## config.mk

```make
export PLATFORM = ihp-sg13g2
export DESIGN_NAME = alu_arbiter
export DESIGN_NICKNAME = d
export VERILOG_FILES = /design/src/rtl/alu_pkg.sv /design/src/rtl/rr_arb2.sv /design/src/rtl/alu_arbiter.sv
export SDC_FILE = /design/constraint.sdc
export NUM_CORES = 1
export LEC_CHECK = 0
export ABC_AREA = 0
export BUFFER_PORTS_ARGS = -buffer_cell sg13g2_buf_4
export CAP_MARGIN = 15
export CORE_MARGIN = 35
export CORE_UTILIZATION = 50
export CTS_CLUSTER_DIAMETER = 200
export DETAILED_ROUTE_END_ITERATION = 8
export GPL_TIMING_DRIVEN = 0
export PLACE_DENSITY = 0.85
export SYNTH_ARGS = -nofsm -noshare
export SYNTH_HDL_FRONTEND = slang
export SYNTH_SLANG_ARGS = --single-unit
export TNS_END_PERCENT = 50
```

## constraint.sdc

```tcl
create_clock -name clk -period 0.95 [get_ports clk]
set_input_delay 0.095 -clock clk [delete_from_list [all_inputs] [get_ports clk]]
set_output_delay 0.095 -clock clk [all_outputs]
set_load 0.02 [all_outputs]
```

## src/rtl/alu_pkg.sv

```systemverilog
// Shared types and constants for the ALU arbiter slice.
// Default widths, the NOP opcode and the arbiter FSM state encoding.
package alu_pkg;

  localparam int W_DEF   = 8;
  localparam int OPW_DEF = 4;

  localparam logic [3:0] OP_NOP = 4'd0;

  typedef enum logic [1:0] {
    IDLE = 2'd0,
    EXEC = 2'd1,
    CAPT = 2'd2,
    RESP = 2'd3
  } state_t;

endpackage

```

## src/rtl/rr_arb2.sv

```systemverilog
// Two-way round-robin arbiter, purely combinational.
// On a tie the requester not granted last time wins.
module rr_arb2 (
  input  logic [1:0] req,
  input  logic       last_grant,
  output logic [1:0] gnt,
  output logic       gnt_idx
);

  always_comb begin
    gnt = 2'b00;
    unique case (req)
      2'b11:   gnt = last_grant ? 2'b01 : 2'b10;
      2'b01:   gnt = 2'b01;
      2'b10:   gnt = 2'b10;
      default: gnt = 2'b00;
    endcase
  end

  assign gnt_idx = gnt[1];

endmodule

```

## src/rtl/alu_arbiter.sv

```systemverilog
// Shares one clocked ALU between two requesters.
// Round-robin accept, hold operands for the ALU latency, return result.
module alu_arbiter
  import alu_pkg::*;
#(
  parameter int W       = W_DEF,
  parameter int OPW     = OPW_DEF,
  parameter int ALU_LAT = 1
) (
  input  logic           clk,
  input  logic           rst,
  input  logic [1:0]     req_valid,
  output logic [1:0]     req_ready,
  input  logic [2*W-1:0] req_in1,
  input  logic [2*W-1:0] req_in2,
  input  logic [2*OPW-1:0] req_op,
  output logic [1:0]     resp_valid,
  input  logic [1:0]     resp_ready,
  output logic [W-1:0]   resp_data,
  output logic [W-1:0]   alu_in1,
  output logic [W-1:0]   alu_in2,
  output logic [OPW-1:0] alu_op,
  input  logic [W-1:0]   alu_out,
  output logic           busy
);

  localparam int CW = (ALU_LAT > 1) ? $clog2(ALU_LAT) : 1;

  state_t         state;
  state_t         nxt;
  logic           last_grant;
  logic           gidx_q;
  logic [CW-1:0]  cnt;
  logic [W-1:0]   a_q;
  logic [W-1:0]   b_q;
  logic [OPW-1:0] op_q;
  logic [1:0]     gnt;
  logic           gnt_idx;
  logic           accept;
  logic           hold;

  rr_arb2 u_arb (
    .req        (req_valid),
    .last_grant (last_grant),
    .gnt        (gnt),
    .gnt_idx    (gnt_idx)
  );

  assign accept = (state == IDLE) && (|req_valid);
  assign hold   = (state == EXEC) || (state == CAPT);

  always_comb begin
    nxt = state;
    unique case (state)
      IDLE: if (accept) nxt = EXEC;
      EXEC: if (cnt == '0) nxt = CAPT;
      CAPT: nxt = RESP;
      RESP: if (resp_ready[gidx_q]) nxt = IDLE;
      default: nxt = IDLE;
    endcase
  end

  always_ff @(posedge clk or negedge rst) begin
    if (!rst) state <= IDLE;
    else      state <= nxt;
  end

  always_ff @(posedge clk or negedge rst) begin
    if (!rst) begin
      last_grant <= 1'b1;
      gidx_q     <= 1'b0;
      cnt        <= '0;
      a_q        <= '0;
      b_q        <= '0;
      op_q       <= '0;
      resp_data  <= '0;
    end else begin
      if (accept) begin
        a_q        <= req_in1[gnt_idx*W +: W];
        b_q        <= req_in2[gnt_idx*W +: W];
        op_q       <= req_op[gnt_idx*OPW +: OPW];
        last_grant <= gnt_idx;
        gidx_q     <= gnt_idx;
        cnt        <= CW'(ALU_LAT - 1);
      end else if (state == EXEC && cnt != '0) begin
        cnt <= cnt - 1'b1;
      end
      if (state == CAPT) resp_data <= alu_out;
    end
  end

  // ALU inputs follow state so an async reset zeroes them at once
  assign alu_in1 = hold ? a_q : '0;
  assign alu_in2 = hold ? b_q : '0;
  assign alu_op  = hold ? op_q : OPW'(OP_NOP);

  assign req_ready  = (state == IDLE && rst) ? gnt : 2'b00;
  assign resp_valid = (state == RESP) ? (gidx_q ? 2'b10 : 2'b01) : 2'b00;
  assign busy       = (state != IDLE);

endmodule

```

Word level (Yosys, flattened, before mapping)
Index checks and enable logic that the tools add are counted.

Register bits: 33. Output and inout bits: 33. Word-level logic and storage cells: 47.

Add/sub/neg operators: 1. $lt $le $gt $ge: 1. Eq/ne operators: 9. Shifts and indexed selects: 3. Multiplexer cells: 16. Reductions and logical operators: 9.

Operators by type and width (count): $shiftx A16 B5 Y8 (2); $mux W8 (2); $mux W2 (7); $eq A2 B2 Y1 const B (4); $pmux W2 S4 (1); $shiftx A8 B4 Y4 (1); $ne A2 B2 Y1 const B (3); $pmux W2 S3 (1); $eq A2 B1 Y1 const B (2); $mux W1 (4); $mux W4 (1); $reduce_bool A2 Y1 (2); $logic_and A1 B1 Y1 (3); $reduce_and A3 Y1 (1); $logic_not A2 Y1 (1); $lt A1 B2 Y1 const B (1); $reduce_or A2 Y1 (1); $logic_or A1 B1 Y1 (1); $sub A1 B1 Y1 const B (1).

Logic depth before layout (Yosys ltp)
Gate-level depths: netlist of run 1.

Word-level depth: 4. Mapped depth: 7. Mapped depth without buffers: 4.

Cells and area by module
A second synthesis of run 1 with hierarchy kept.

Cell total of the unflattened synthesis: 140. Area, all modules: 3071.8 um2.

Modules (own cells, without submodules): alu_arbiter (times used 1, cells an instance 135, area an instance 3031.9 um2, sequential area each 1616.6 um2); rr_arb2 (times used 1, cells an instance 5, area an instance 39.9 um2, sequential area each 0.0 um2).

Worst setup path before layout of run 1
No wires, ideal clock.

Path kind: register to output. Start point: reg state[0]. End point: out req_ready[0]. Arrival time: 747 ps. Data required time: 855 ps. Slack: 108 ps. Stages on the path, launching flop included: 7. Path buffers: 3. Cell sequence: dfrbpq_1 buf_8 nor2_2 buf_8 buf_8 nand3_1 nor2_1.

Longest elaborated chain between the ends: 3.

Ends and longest elaborated chain: start: declaration (RTL line alu_arbiter.sv:29) `state_t state;`; start signal: assignment (RTL line alu_arbiter.sv:65) `else state <= nxt;`; $logic_not A2 Y1 (RTL line alu_arbiter.sv:97) `assign req_ready = (state == IDLE && rst) ? gnt : 2'b00;`; $logic_and A1 B1 Y1 (RTL line alu_arbiter.sv:97); $mux W2 (RTL line alu_arbiter.sv:97); end: declaration (RTL line alu_arbiter.sv:13) `output logic [1:0] req_ready,`.

No other way between the ends.

Worst setup path after layout of run 1
Ends and elaborated chain as after synthesis.

==> impl_metrics.env, run 1 <==
export IMPL_endpoint_kind="output pin"
export IMPL_final_nets=385
export IMPL_postRouteAntennaNets=0
export IMPL_synth_area_per_cell_um2=17.6
export IMPL_grt_start_max_net_pins=9
export IMPL_synth_nets=249
export IMPL_finalSetupTns_ps=-6290
export IMPL_drtIter0Drc=185
export IMPL_gr_total_overflow=0
export IMPL_ctsHoldBuffers=0
export IMPL_cp_buffers_inverters=4
export IMPL_htree_levels=3
export IMPL_drv_cap=0
export IMPL_antenna_cells=0
export IMPL_rsz0062_at_grt="true"
export IMPL_critical_path_class="register to output pin"
export IMPL_root_buffer="buf_4"
export IMPL_cts_tree="built"
export IMPL_boundaryPins=87
export IMPL_synth_area_top_cells="dfrbpq_1 (47%), nand4_1 (13%), o21ai_1 (6.1%), and2_1 (5.8%), nand3_1 (5.8%)"
export IMPL_netlist_area_um2=3430
export IMPL_area_growth_pct=61.7
export IMPL_startpoint_type="register"
export IMPL_die_area_um2=23300
export IMPL_hold_viol_final=0
export IMPL_dp_slack_ps=-342
export IMPL_synth_seq_area_share_pct=47.2
export IMPL_yosysMostFrequentCell="nand4_1"
export IMPL_min_period_over_period_pct=129
export IMPL_hp_class="primary input to register"
export IMPL_gp_congestion=0.560
export IMPL_fp_dieH_um=153
export IMPL_fmax_mhz=814
export IMPL_cp_required_ps=850
export IMPL_place_hpwl_mm=8.74
export IMPL_skew_ps=3.04
export IMPL_leakage_nw=135
export IMPL_via_per_inst=6.24
export IMPL_worst_path_largest_cell_delay_ps=200
export IMPL_worstMarginPinSlew_ps=235
export IMPL_synth_top_area_share_pct=47.2
export IMPL_min_from="req_op[7]"
export IMPL_ys_types=23
export IMPL_setup_violations=47
export IMPL_clkSinkCount=33
export IMPL_r2r_start="state[0]"
export IMPL_utilization_pct=84.5
export IMPL_clk_path_buf_depth=2
export IMPL_power_density_nw_per_um2=1430
export IMPL_synth_area_leader_cell="dfrbpq_1"
export IMPL_grt_pass1_vias=2108
export IMPL_cts_buffers=9
export IMPL_yosysWarningCount=1
export IMPL_track_usage_pct=6.52
export IMPL_clk_pin_slew_ps=40
export IMPL_cp_top_family="buffers and inverters"
export IMPL_synthTopCellsByCount="nand4_1 (40), dfrbpq_1 (33), o21ai_1 (23)"
export IMPL_failed_checks="setup timing"
export IMPL_path_cells="buf_8 -> nor2_2 -> buf_8 -> buf_16 -> nand3_1 -> nor2_1 -> buf_4"
export IMPL_cp_slowest_cell="dfrbpq_2"
export IMPL_ir_drop_v=0.0173
export IMPL_n_fill_cell=218
export IMPL_cpMostUsedCell="buf_8"
export IMPL_layout_drive_gt1_share_pct=41.1
export IMPL_post_route_drc_count=0
export IMPL_p_total_mw=7.92
export IMPL_die_w_um=153
export IMPL_num_rows=21
export IMPL_crit_path_max_fanout=3
export IMPL_num_vias=2096
export IMPL_setup_worst_path_start="state[0]"
export IMPL_initial_utilization_pct=52.3
export IMPL_netlist_instances=195
export IMPL_slew_limit_headroom_pct=90.6
export IMPL_run_status="complete, but fails checks"
export IMPL_taps=0
export IMPL_wl_per_cell_um=34.7
export IMPL_grt_pass1_wl_mm=16.6
export IMPL_ys_seq_elements=33
export IMPL_ys_flop_type="dfrbpq_1"
export IMPL_drv_fanout=0
export IMPL_cp_arrival_ps=1130
export IMPL_antenna_found_initial=0
export IMPL_io_buffers=84
export IMPL_coreArea_um2=6550
export IMPL_clk_latency_ps=220
export IMPL_period_minus_slack_ps=1230
export IMPL_wirelength_mm=11.7
export IMPL_setup_ws_ps=-278
export IMPL_drv_slew=0
export IMPL_drtPass1Iterations=4
worst reg2reg max path, stage delays in order, from the launching register on:
cell,delay (ps)
dfrbpq_2,200
buf_8,80
nor2_2,70
buf_8,90
buf_1,90
buf_8,90
buf_4,90
buf_8,80
nand4_1,120
nand3_1,90
layout by cell type (no fill, tap or decap):
cell type   n
nand2b_1    2
and2_2      1
nor2b_1     2
inv_8       1
nor2_2      3
buf_1      28
xor2_1      1
inv_1      10
o21ai_1    23
mux2_1      9
nand2_1     2
and3_1      2
nor3_1      1
dfrbpq_2    2
buf_16      3
nand2_2     1
dfrbpq_1   31
nand4_1    40
buf_4      79
nand3_1    22
buf_2      11
a22oi_1     1
a21oi_1     1
buf_8      37
and2_1     21
nor2_1      2
cell families after synthesis:
family / share of synthesized area, %
and+or+nand+nor: 28.3
muxes: 4.77
AOI/OAI and AO/OA: 6.67
DFF: 47.2
buffers and inverters: 12.6
xor gates and xnor gates: 0.424
final timing paths:
path                            cells past startpoint           end  slack [ps]
worst max-delay path                                7  req_ready[0]        -280
worst min-delay path                                3       op_q[3]          60
worst max register to register                      9        a_q[0]        -180
worst min register to register                      2           cnt         310
max in group asynchronous                           4        b_q[6]         180
min in group asynchronous                           3  resp_data[6]         360
routing by layer:
| layer | up-vias | track usage [%] | wire length, um |
|---|---|---|---|
| Metal2 | 981 | 17.1 | 6430 |
| Metal4 | 2 | 0.168 | 566 |
| Metal3 | 91 | 9.56 | 4660 |
| Metal5 | - | 0 | 2 |
| Metal1 | 1022 | - | - |
area by class of cell:
class / count / area [um2] / area share [%]
inverters: 4 / 34.5 / 0.623
clock buffers: 9 / 131 / 2.36
repair buffers: 127 / 1940 / 35.0
flip-flops and latches: 33 / 1620 / 29.3
plain buffers: 22 / 390 / 7.04
multi-input cells: 134 / 1390 / 25.0
clock inverters: 7 / 38.1 / 0.688
report_power, final:
group / total, mW / switching (mW) / internal (mW)
logic: 4.22 / 1.75 / 2.47
registers: 2.97 / 0.225 / 2.74
clock network: 0.735 / 0.366 / 0.369
what timing repair did:
item,in CTS,in global routing
pin swaps,17,34
setup endpoints to repair,48,55
setup buffers,16,4
hold endpoints to repair,0,0
resized for setup,55,21
per-stage QoR:
stage	cell area, um2	std cells	hold slack, ps
6_report	5540	336	57.9
3_3_place_gp	4640	279	281
2_1_floorplan	3430	195	192
3_5_place_dp	4830	305	286
5_1_grt	5540	336	42.5
4_1_cts	5450	335	45.5
sequential cells by signal, summed over array words and instances (netlist names):
register	flops
b_q	8
a_q	8
last_grant	1
gidx_q	1
resp_data	8
op_q	4
state	2
cnt	1
Power figures use the tool's default switching activity.
==> inputs of run 2 (changes only) <==
- PLACE_DENSITY: 0.85 -> 0.8
- SKIP_CTS_REPAIR_TIMING: default -> 1
==> run 2 against run 1 <==
The flow still finishes with violations (setup timing). Sequential power barely moved. Clock-buffer cell count did not move. Clock skew rose by 4.7 ps. Fmax rose by 1.2%. First-iteration DRC count rose by 19%. Core utilization rose by 1.0 points.
==> impl_metrics.env, run 2 (synthesis gave the netlist of run 1 again) <==
export IMPL_final_nets=383
export IMPL_skew_ps=7.76
export IMPL_p_total_mw=7.94
export IMPL_cp_arrival_ps=1310
export IMPL_run_status="complete, but fails checks"
export IMPL_whs_ps=58.4
export IMPL_power_frac_comb_pct=53.4
export IMPL_register_area_um2=1620
export IMPL_worstMarginPinSlew_ps=235
export IMPL_clk_pin_slew_ps=50
export IMPL_drtPass1Iterations=4
export IMPL_cts_buffers=9
export IMPL_hold_depth=3
export IMPL_antenna_cells=0
export IMPL_p_clk_share_pct=9.3
export IMPL_antenna_found_initial=0
export IMPL_p_sw_mw=2.32
export IMPL_n_fill_cell=215
export IMPL_drtIter0Drc=220
export IMPL_multiInputGateArea_um2=1380
export IMPL_fmax_mhz=824
export IMPL_postRouteAntennaNets=0
export IMPL_clk_latency_ps=220
export IMPL_clk_path_buf_depth=2
export IMPL_critical_path_class="register to register"
export IMPL_wirelength_mm=11.5
export IMPL_slew_limit_headroom_pct=90.6
export IMPL_area_growth_pct=63.6
export IMPL_dp_slack_ps=-342
export IMPL_ir_drop_v=0.0118
export IMPL_p_int_mw=5.62
export IMPL_reg_top3="a_q x8, b_q x8, resp_data x8"
export IMPL_taps=0
export IMPL_placed_area_um2=4830
export IMPL_via_per_inst=6.18
export IMPL_seq_power_share_pct=37.2
export IMPL_hp_class="primary input to register"
export IMPL_drv_cap=0
export IMPL_clkSinkCount=33
export IMPL_cp_required_ps=1050
export IMPL_hold_viol_final=0
export IMPL_setup_ws_ps=-264
export IMPL_grt_pass1_wl_mm=15.2
export IMPL_min_period_over_period_pct=128
export IMPL_place_hpwl_mm=8.73
export IMPL_failed_checks="setup timing"
export IMPL_drv_slew=0
export IMPL_crit_path_max_fanout=8
export IMPL_gr_total_overflow=0
export IMPL_layout_drive_gt1_share_pct=40.7
export IMPL_fp_dieH_um=153
export IMPL_die_area_um2=23300
export IMPL_root_buffer="buf_4"
export IMPL_num_vias=2065
export IMPL_finalSetupTns_ps=-8790
export IMPL_setup_violations=45
export IMPL_startpoint_type="register"
export IMPL_coreArea_um2=6550
export IMPL_die_w_um=153
export IMPL_final_common_cell="buf_4"
export IMPL_fin_area_um2=5600
export IMPL_power_density_nw_per_um2=1420
export IMPL_rr_worst_depth=10
export IMPL_num_rows=21
export IMPL_swShare_pct=29.2
export IMPL_wl_per_cell_um=34.5
export IMPL_boundaryPins=87
export IMPL_drv_fanout=0
export IMPL_rsz0062_at_grt="true"
export IMPL_initial_utilization_pct=52.3
export IMPL_grt_start_max_net_pins=9
export IMPL_post_route_drc_count=0
export IMPL_io_buffers=84
export IMPL_endpoint_kind="register"
export IMPL_cts_tree="built"
export IMPL_htree_levels=3
export IMPL_final_cell_mix="buf_4 (78), nand4_1 (40), buf_8 (31), dfrbpq_1 (31), buf_1 (26)"
export IMPL_period_minus_slack_ps=1210
export IMPL_leakage_nw=133
export IMPL_gp_congestion=0.547
export IMPL_track_usage_pct=6.02
export IMPL_grt_pass1_vias=1979
## run 2: cell types whose count changed in the layout (fill, tap and decap cells not counted)
cell     before  now
buf_4        79   78
buf_8        37   31
buf_2        11   13
buf_1        28   26
nor2_1        2    3
nor2_2        3    2
buf_16        3    8
nand2_1       2    3
nand2_2       1    0
## run 2: layer usage
metal | share of wire, % | vias to the layer above | track usage, % | routed length [um]
Metal3 | 40 | 91 | 8.96 | 4550
Metal4 | 5.2 | 0 | 0 | 601
Metal2 | 55 | 959 | 15.8 | 6360
Metal5 | 0 | - | 0 | 0
Metal1 | - | 1015 | - | -
## run 2: power groups by stage
stage	Combinational (mW)	Sequential (mW)	Clock [mW]
floorplan	1.69	3.00	0
global placement	3.01	2.93	0
detailed placement	3.14	2.95	0
CTS	3.17	2.93	0.748
global route	4.49	3.00	0.807
finish	4.24	2.96	0.742
## run 2: worst paths after layout
path                       slack [ps]  startpoint       end
setup / recovery                 -260    state[1]    b_q[5]
hold / removal                     60   req_op[4]   op_q[0]
setup reg to reg                 -260    state[1]    b_q[5]
hold reg to reg                   310         cnt       cnt
max in group asynchronous         430         rst    b_q[4]
min in group asynchronous         220         rst  state[1]
## run 2: final cells by class
class                      count  share of cell area (%)
multi-input combinational    134                    24.6
inverter                       4                   0.615
clock inverter                 7                   0.680
clock buffer                   9                    2.33
sequential                    33                    28.9
buffer                        22                    6.86
timing repair buffer         125                    36.0
## run 2: metrics by stage
stage / instances / util [%]
after floorplan: 195 / -
after CTS: 321 / 76.3
final: 334 / 85.5
after detailed placement: 305 / 73.8
after global placement: 279 / 70.9
after global routing: 334 / 85.5
## run 2: worst max-delay path, cell delays in order, from the launching register on
cell and delay (ps):
dfrbpq_2 200, buf_16 80, nor2_2 70, buf_8 90, buf_1 90, buf_1 90
buf_1 100, buf_8 90, buf_8 70, nand4_1 120, nand3_1 70
==> inputs of run 3 (changes only) <==
- CELL_PAD_IN_SITES_DETAIL_PLACEMENT: default -> 0
- CELL_PAD_IN_SITES_GLOBAL_PLACEMENT: default -> 2
- CORE_UTILIZATION: 50 -> 31
- PLACE_DENSITY: 0.8 -> 0.79
==> run 3 against run 2 <==
The run still ends with setup timing unresolved. Register-to-register slack got worse by 30 ps. Clock skew decreased by 0.64 ps. Clock power about the same. Total power increased by 0.60%. Combinational power increased by 1%. Clock-buffer cell count unchanged. Via count decreased by 9.5%. Global-route usage decreased by 1.3 points. Hold slack got worse by 5.7 ps. Critical path depth increased by 2. First-iteration DRC count decreased by 66%.
==> impl_metrics.env, run 3 (synthesis gave the netlist of run 1 again) <==
export IMPL_run_status="complete, but fails checks"
export IMPL_failed_checks="setup timing"
export IMPL_n_fill_cell=628
export IMPL_wl_metal3_mm=4.19
export IMPL_drtPass1Iterations=4
export IMPL_num_rows=27
export IMPL_drv_fanout=0
export IMPL_wl_metal4_um=141
export IMPL_p_clk_share_pct=9.3
export IMPL_area_growth_pct=65.9
export IMPL_wirelength_mm=10.9
export IMPL_power_density_nw_per_um2=1410
export IMPL_gp_congestion=0.505
export IMPL_grt_pass1_wl_mm=15.7
export IMPL_reg_top3="a_q x8, b_q x8, resp_data x8"
export IMPL_cpMostUsedCell="buf_8"
export IMPL_p_int_mw=5.74
export IMPL_die_w_um=175
export IMPL_seq_power_share_pct=37.0
export IMPL_die_area_um2=30700
export IMPL_final_common_cell="buf_4"
export IMPL_cp_slowest_cell="dfrbpq_2"
export IMPL_clk_path_buf_depth=2
export IMPL_cp_top_family="buffers and inverters"
export IMPL_worstMarginPinSlew_ps=246
export IMPL_cts_buffers=9
export IMPL_post_route_drc_count=0
export IMPL_final_cells=338
export IMPL_antenna_cells=0
export IMPL_num_vias=1869
export IMPL_utilization_pct=53.2
export IMPL_p_sw_mw=2.25
export IMPL_critical_path_class="register to register"
export IMPL_min_period_over_period_pct=131
export IMPL_p_total_mw=7.99
export IMPL_swShare_pct=28.1
export IMPL_fmax_mhz=801
export IMPL_setup_violations=43
export IMPL_drv_cap=0
export IMPL_cts_tree="built"
export IMPL_track_usage_pct=4.77
export IMPL_setup_ws_ps=-298
export IMPL_path_cells="buf_16 -> nor2_2 -> buf_8 -> buf_1 -> buf_8 -> buf_8 -> buf_8 -> buf_8 -> buf_8 -> buf_16 -> nand4_1 -> nand3_1"
export IMPL_root_buffer="buf_4"
export IMPL_period_minus_slack_ps=1250
export IMPL_crit_path_max_fanout=8
export IMPL_grt_pass1_vias=2004
export IMPL_via_per_inst=5.53
export IMPL_rsz0062_at_grt="true"
export IMPL_io_buffers=84
export IMPL_ir_drop_v=0.0166
export IMPL_layout_drive_gt1_share_pct=41.1
export IMPL_htree_levels=3
export IMPL_initial_utilization_pct=32.1
export IMPL_gr_total_overflow=0
export IMPL_register_area_um2=1620
export IMPL_hold_viol_final=0
export IMPL_cp_required_ps=1060
export IMPL_place_hpwl_mm=8.99
export IMPL_final_nets=387
export IMPL_cp_buffers_inverters=9
export IMPL_final_cell_mix="buf_4 (78), nand4_1 (40), buf_8 (34)"
export IMPL_endpoint_kind="register"
export IMPL_slew_limit_headroom_pct=90.2
export IMPL_drtIter0Drc=74
export IMPL_skew_ps=7.12
export IMPL_drv_slew=0
export IMPL_grt_start_max_net_pins=9
export IMPL_boundaryPins=87
export IMPL_taps=0
export IMPL_placedCellCount=305
export IMPL_startpoint_type="register"
export IMPL_power_frac_comb_pct=53.8
export IMPL_clk_latency_ps=230
export IMPL_postRouteAntennaNets=0
export IMPL_worst_path_largest_cell_delay_ps=210
export IMPL_leakage_nw=369
export IMPL_wl_metal2_mm=6.53
export IMPL_clkSinkCount=33
export IMPL_multiInputGateArea_um2=1380
export IMPL_wl_per_cell_um=32.1
export IMPL_antenna_found_initial=0
export IMPL_clk_pin_slew_ps=40
export IMPL_cp_arrival_ps=1360
export IMPL_coreArea_um2=10700
export IMPL_finalSetupTns_ps=-7550
export IMPL_hp_class="primary input to register"
export IMPL_fp_dieH_um=175
## run 3: tightest hold or removal path, cell delays in order
cell     delay [ps]
buf_4            60
nand4_1          40
nand3_1          50
## run 3: final cells by class
| cell class | instances | area share, % |
|---|---|---|
| repair buffers | 130 | 37.4 |
| flip-flops and latches | 33 | 28.5 |
| multi-input cells | 134 | 24.4 |
| plain buffers | 21 | 6.19 |
| clock buffers | 9 | 2.30 |
| clock inverters | 7 | 0.670 |
| inverters | 4 | 0.606 |
## run 3: through the flow
| step | hold slack (ps) | cell area, um2 | setup slack (ps) |
|---|---|---|---|
| after CTS | 42.1 | 5000 | -597 |
| after floorplan | 192 | 3430 | 108 |
| after detailed placement | 282 | 4830 | -328 |
| after global routing | 29.5 | 5680 | -375 |
| after global placement | 280 | 4640 | -12.0 |
| final | 52.7 | 5680 | -298 |
## run 3: path summary, 6_finish.rpt
| kind | from | to | slack (ps) | depth (start not counted) |
|---|---|---|---|---|
| worst max-delay path | state[1] | a_q[2] | -300 | 12 |
| min in group asynchronous | rst | op_q[3] | 190 | 2 |
| worst min register to register | cnt | cnt | 290 | 2 |
| max in group asynchronous | rst | a_q[6] | 440 | 3 |
| worst max register to register | state[1] | a_q[2] | -300 | 12 |
| worst min-delay path | req_in1[1] | a_q[1] | 50 | 3 |
## run 3: per-layer routing
layer | track usage, % | part of all wire, % | vias up
Metal4 | 0 | 1.3 | 0
Metal5 | 0 | 0 | -
Metal1 | - | - | 1017
Metal3 | 6.75 | 39 | 26
Metal2 | 13.0 | 60 | 826
## run 3: power groups by stage
| stage | Combinational [mW] | Clock (mW) | Sequential (mW) |
|---|---|---|---|
| after floorplan | 1.69 | 0 | 3.00 |
| after CTS | 3.18 | 0.757 | 2.93 |
| after global routing | 4.60 | 0.819 | 3.00 |
| after detailed placement | 3.16 | 0 | 2.95 |
| final | 4.30 | 0.742 | 2.95 |
| after global placement | 3.05 | 0 | 2.94 |
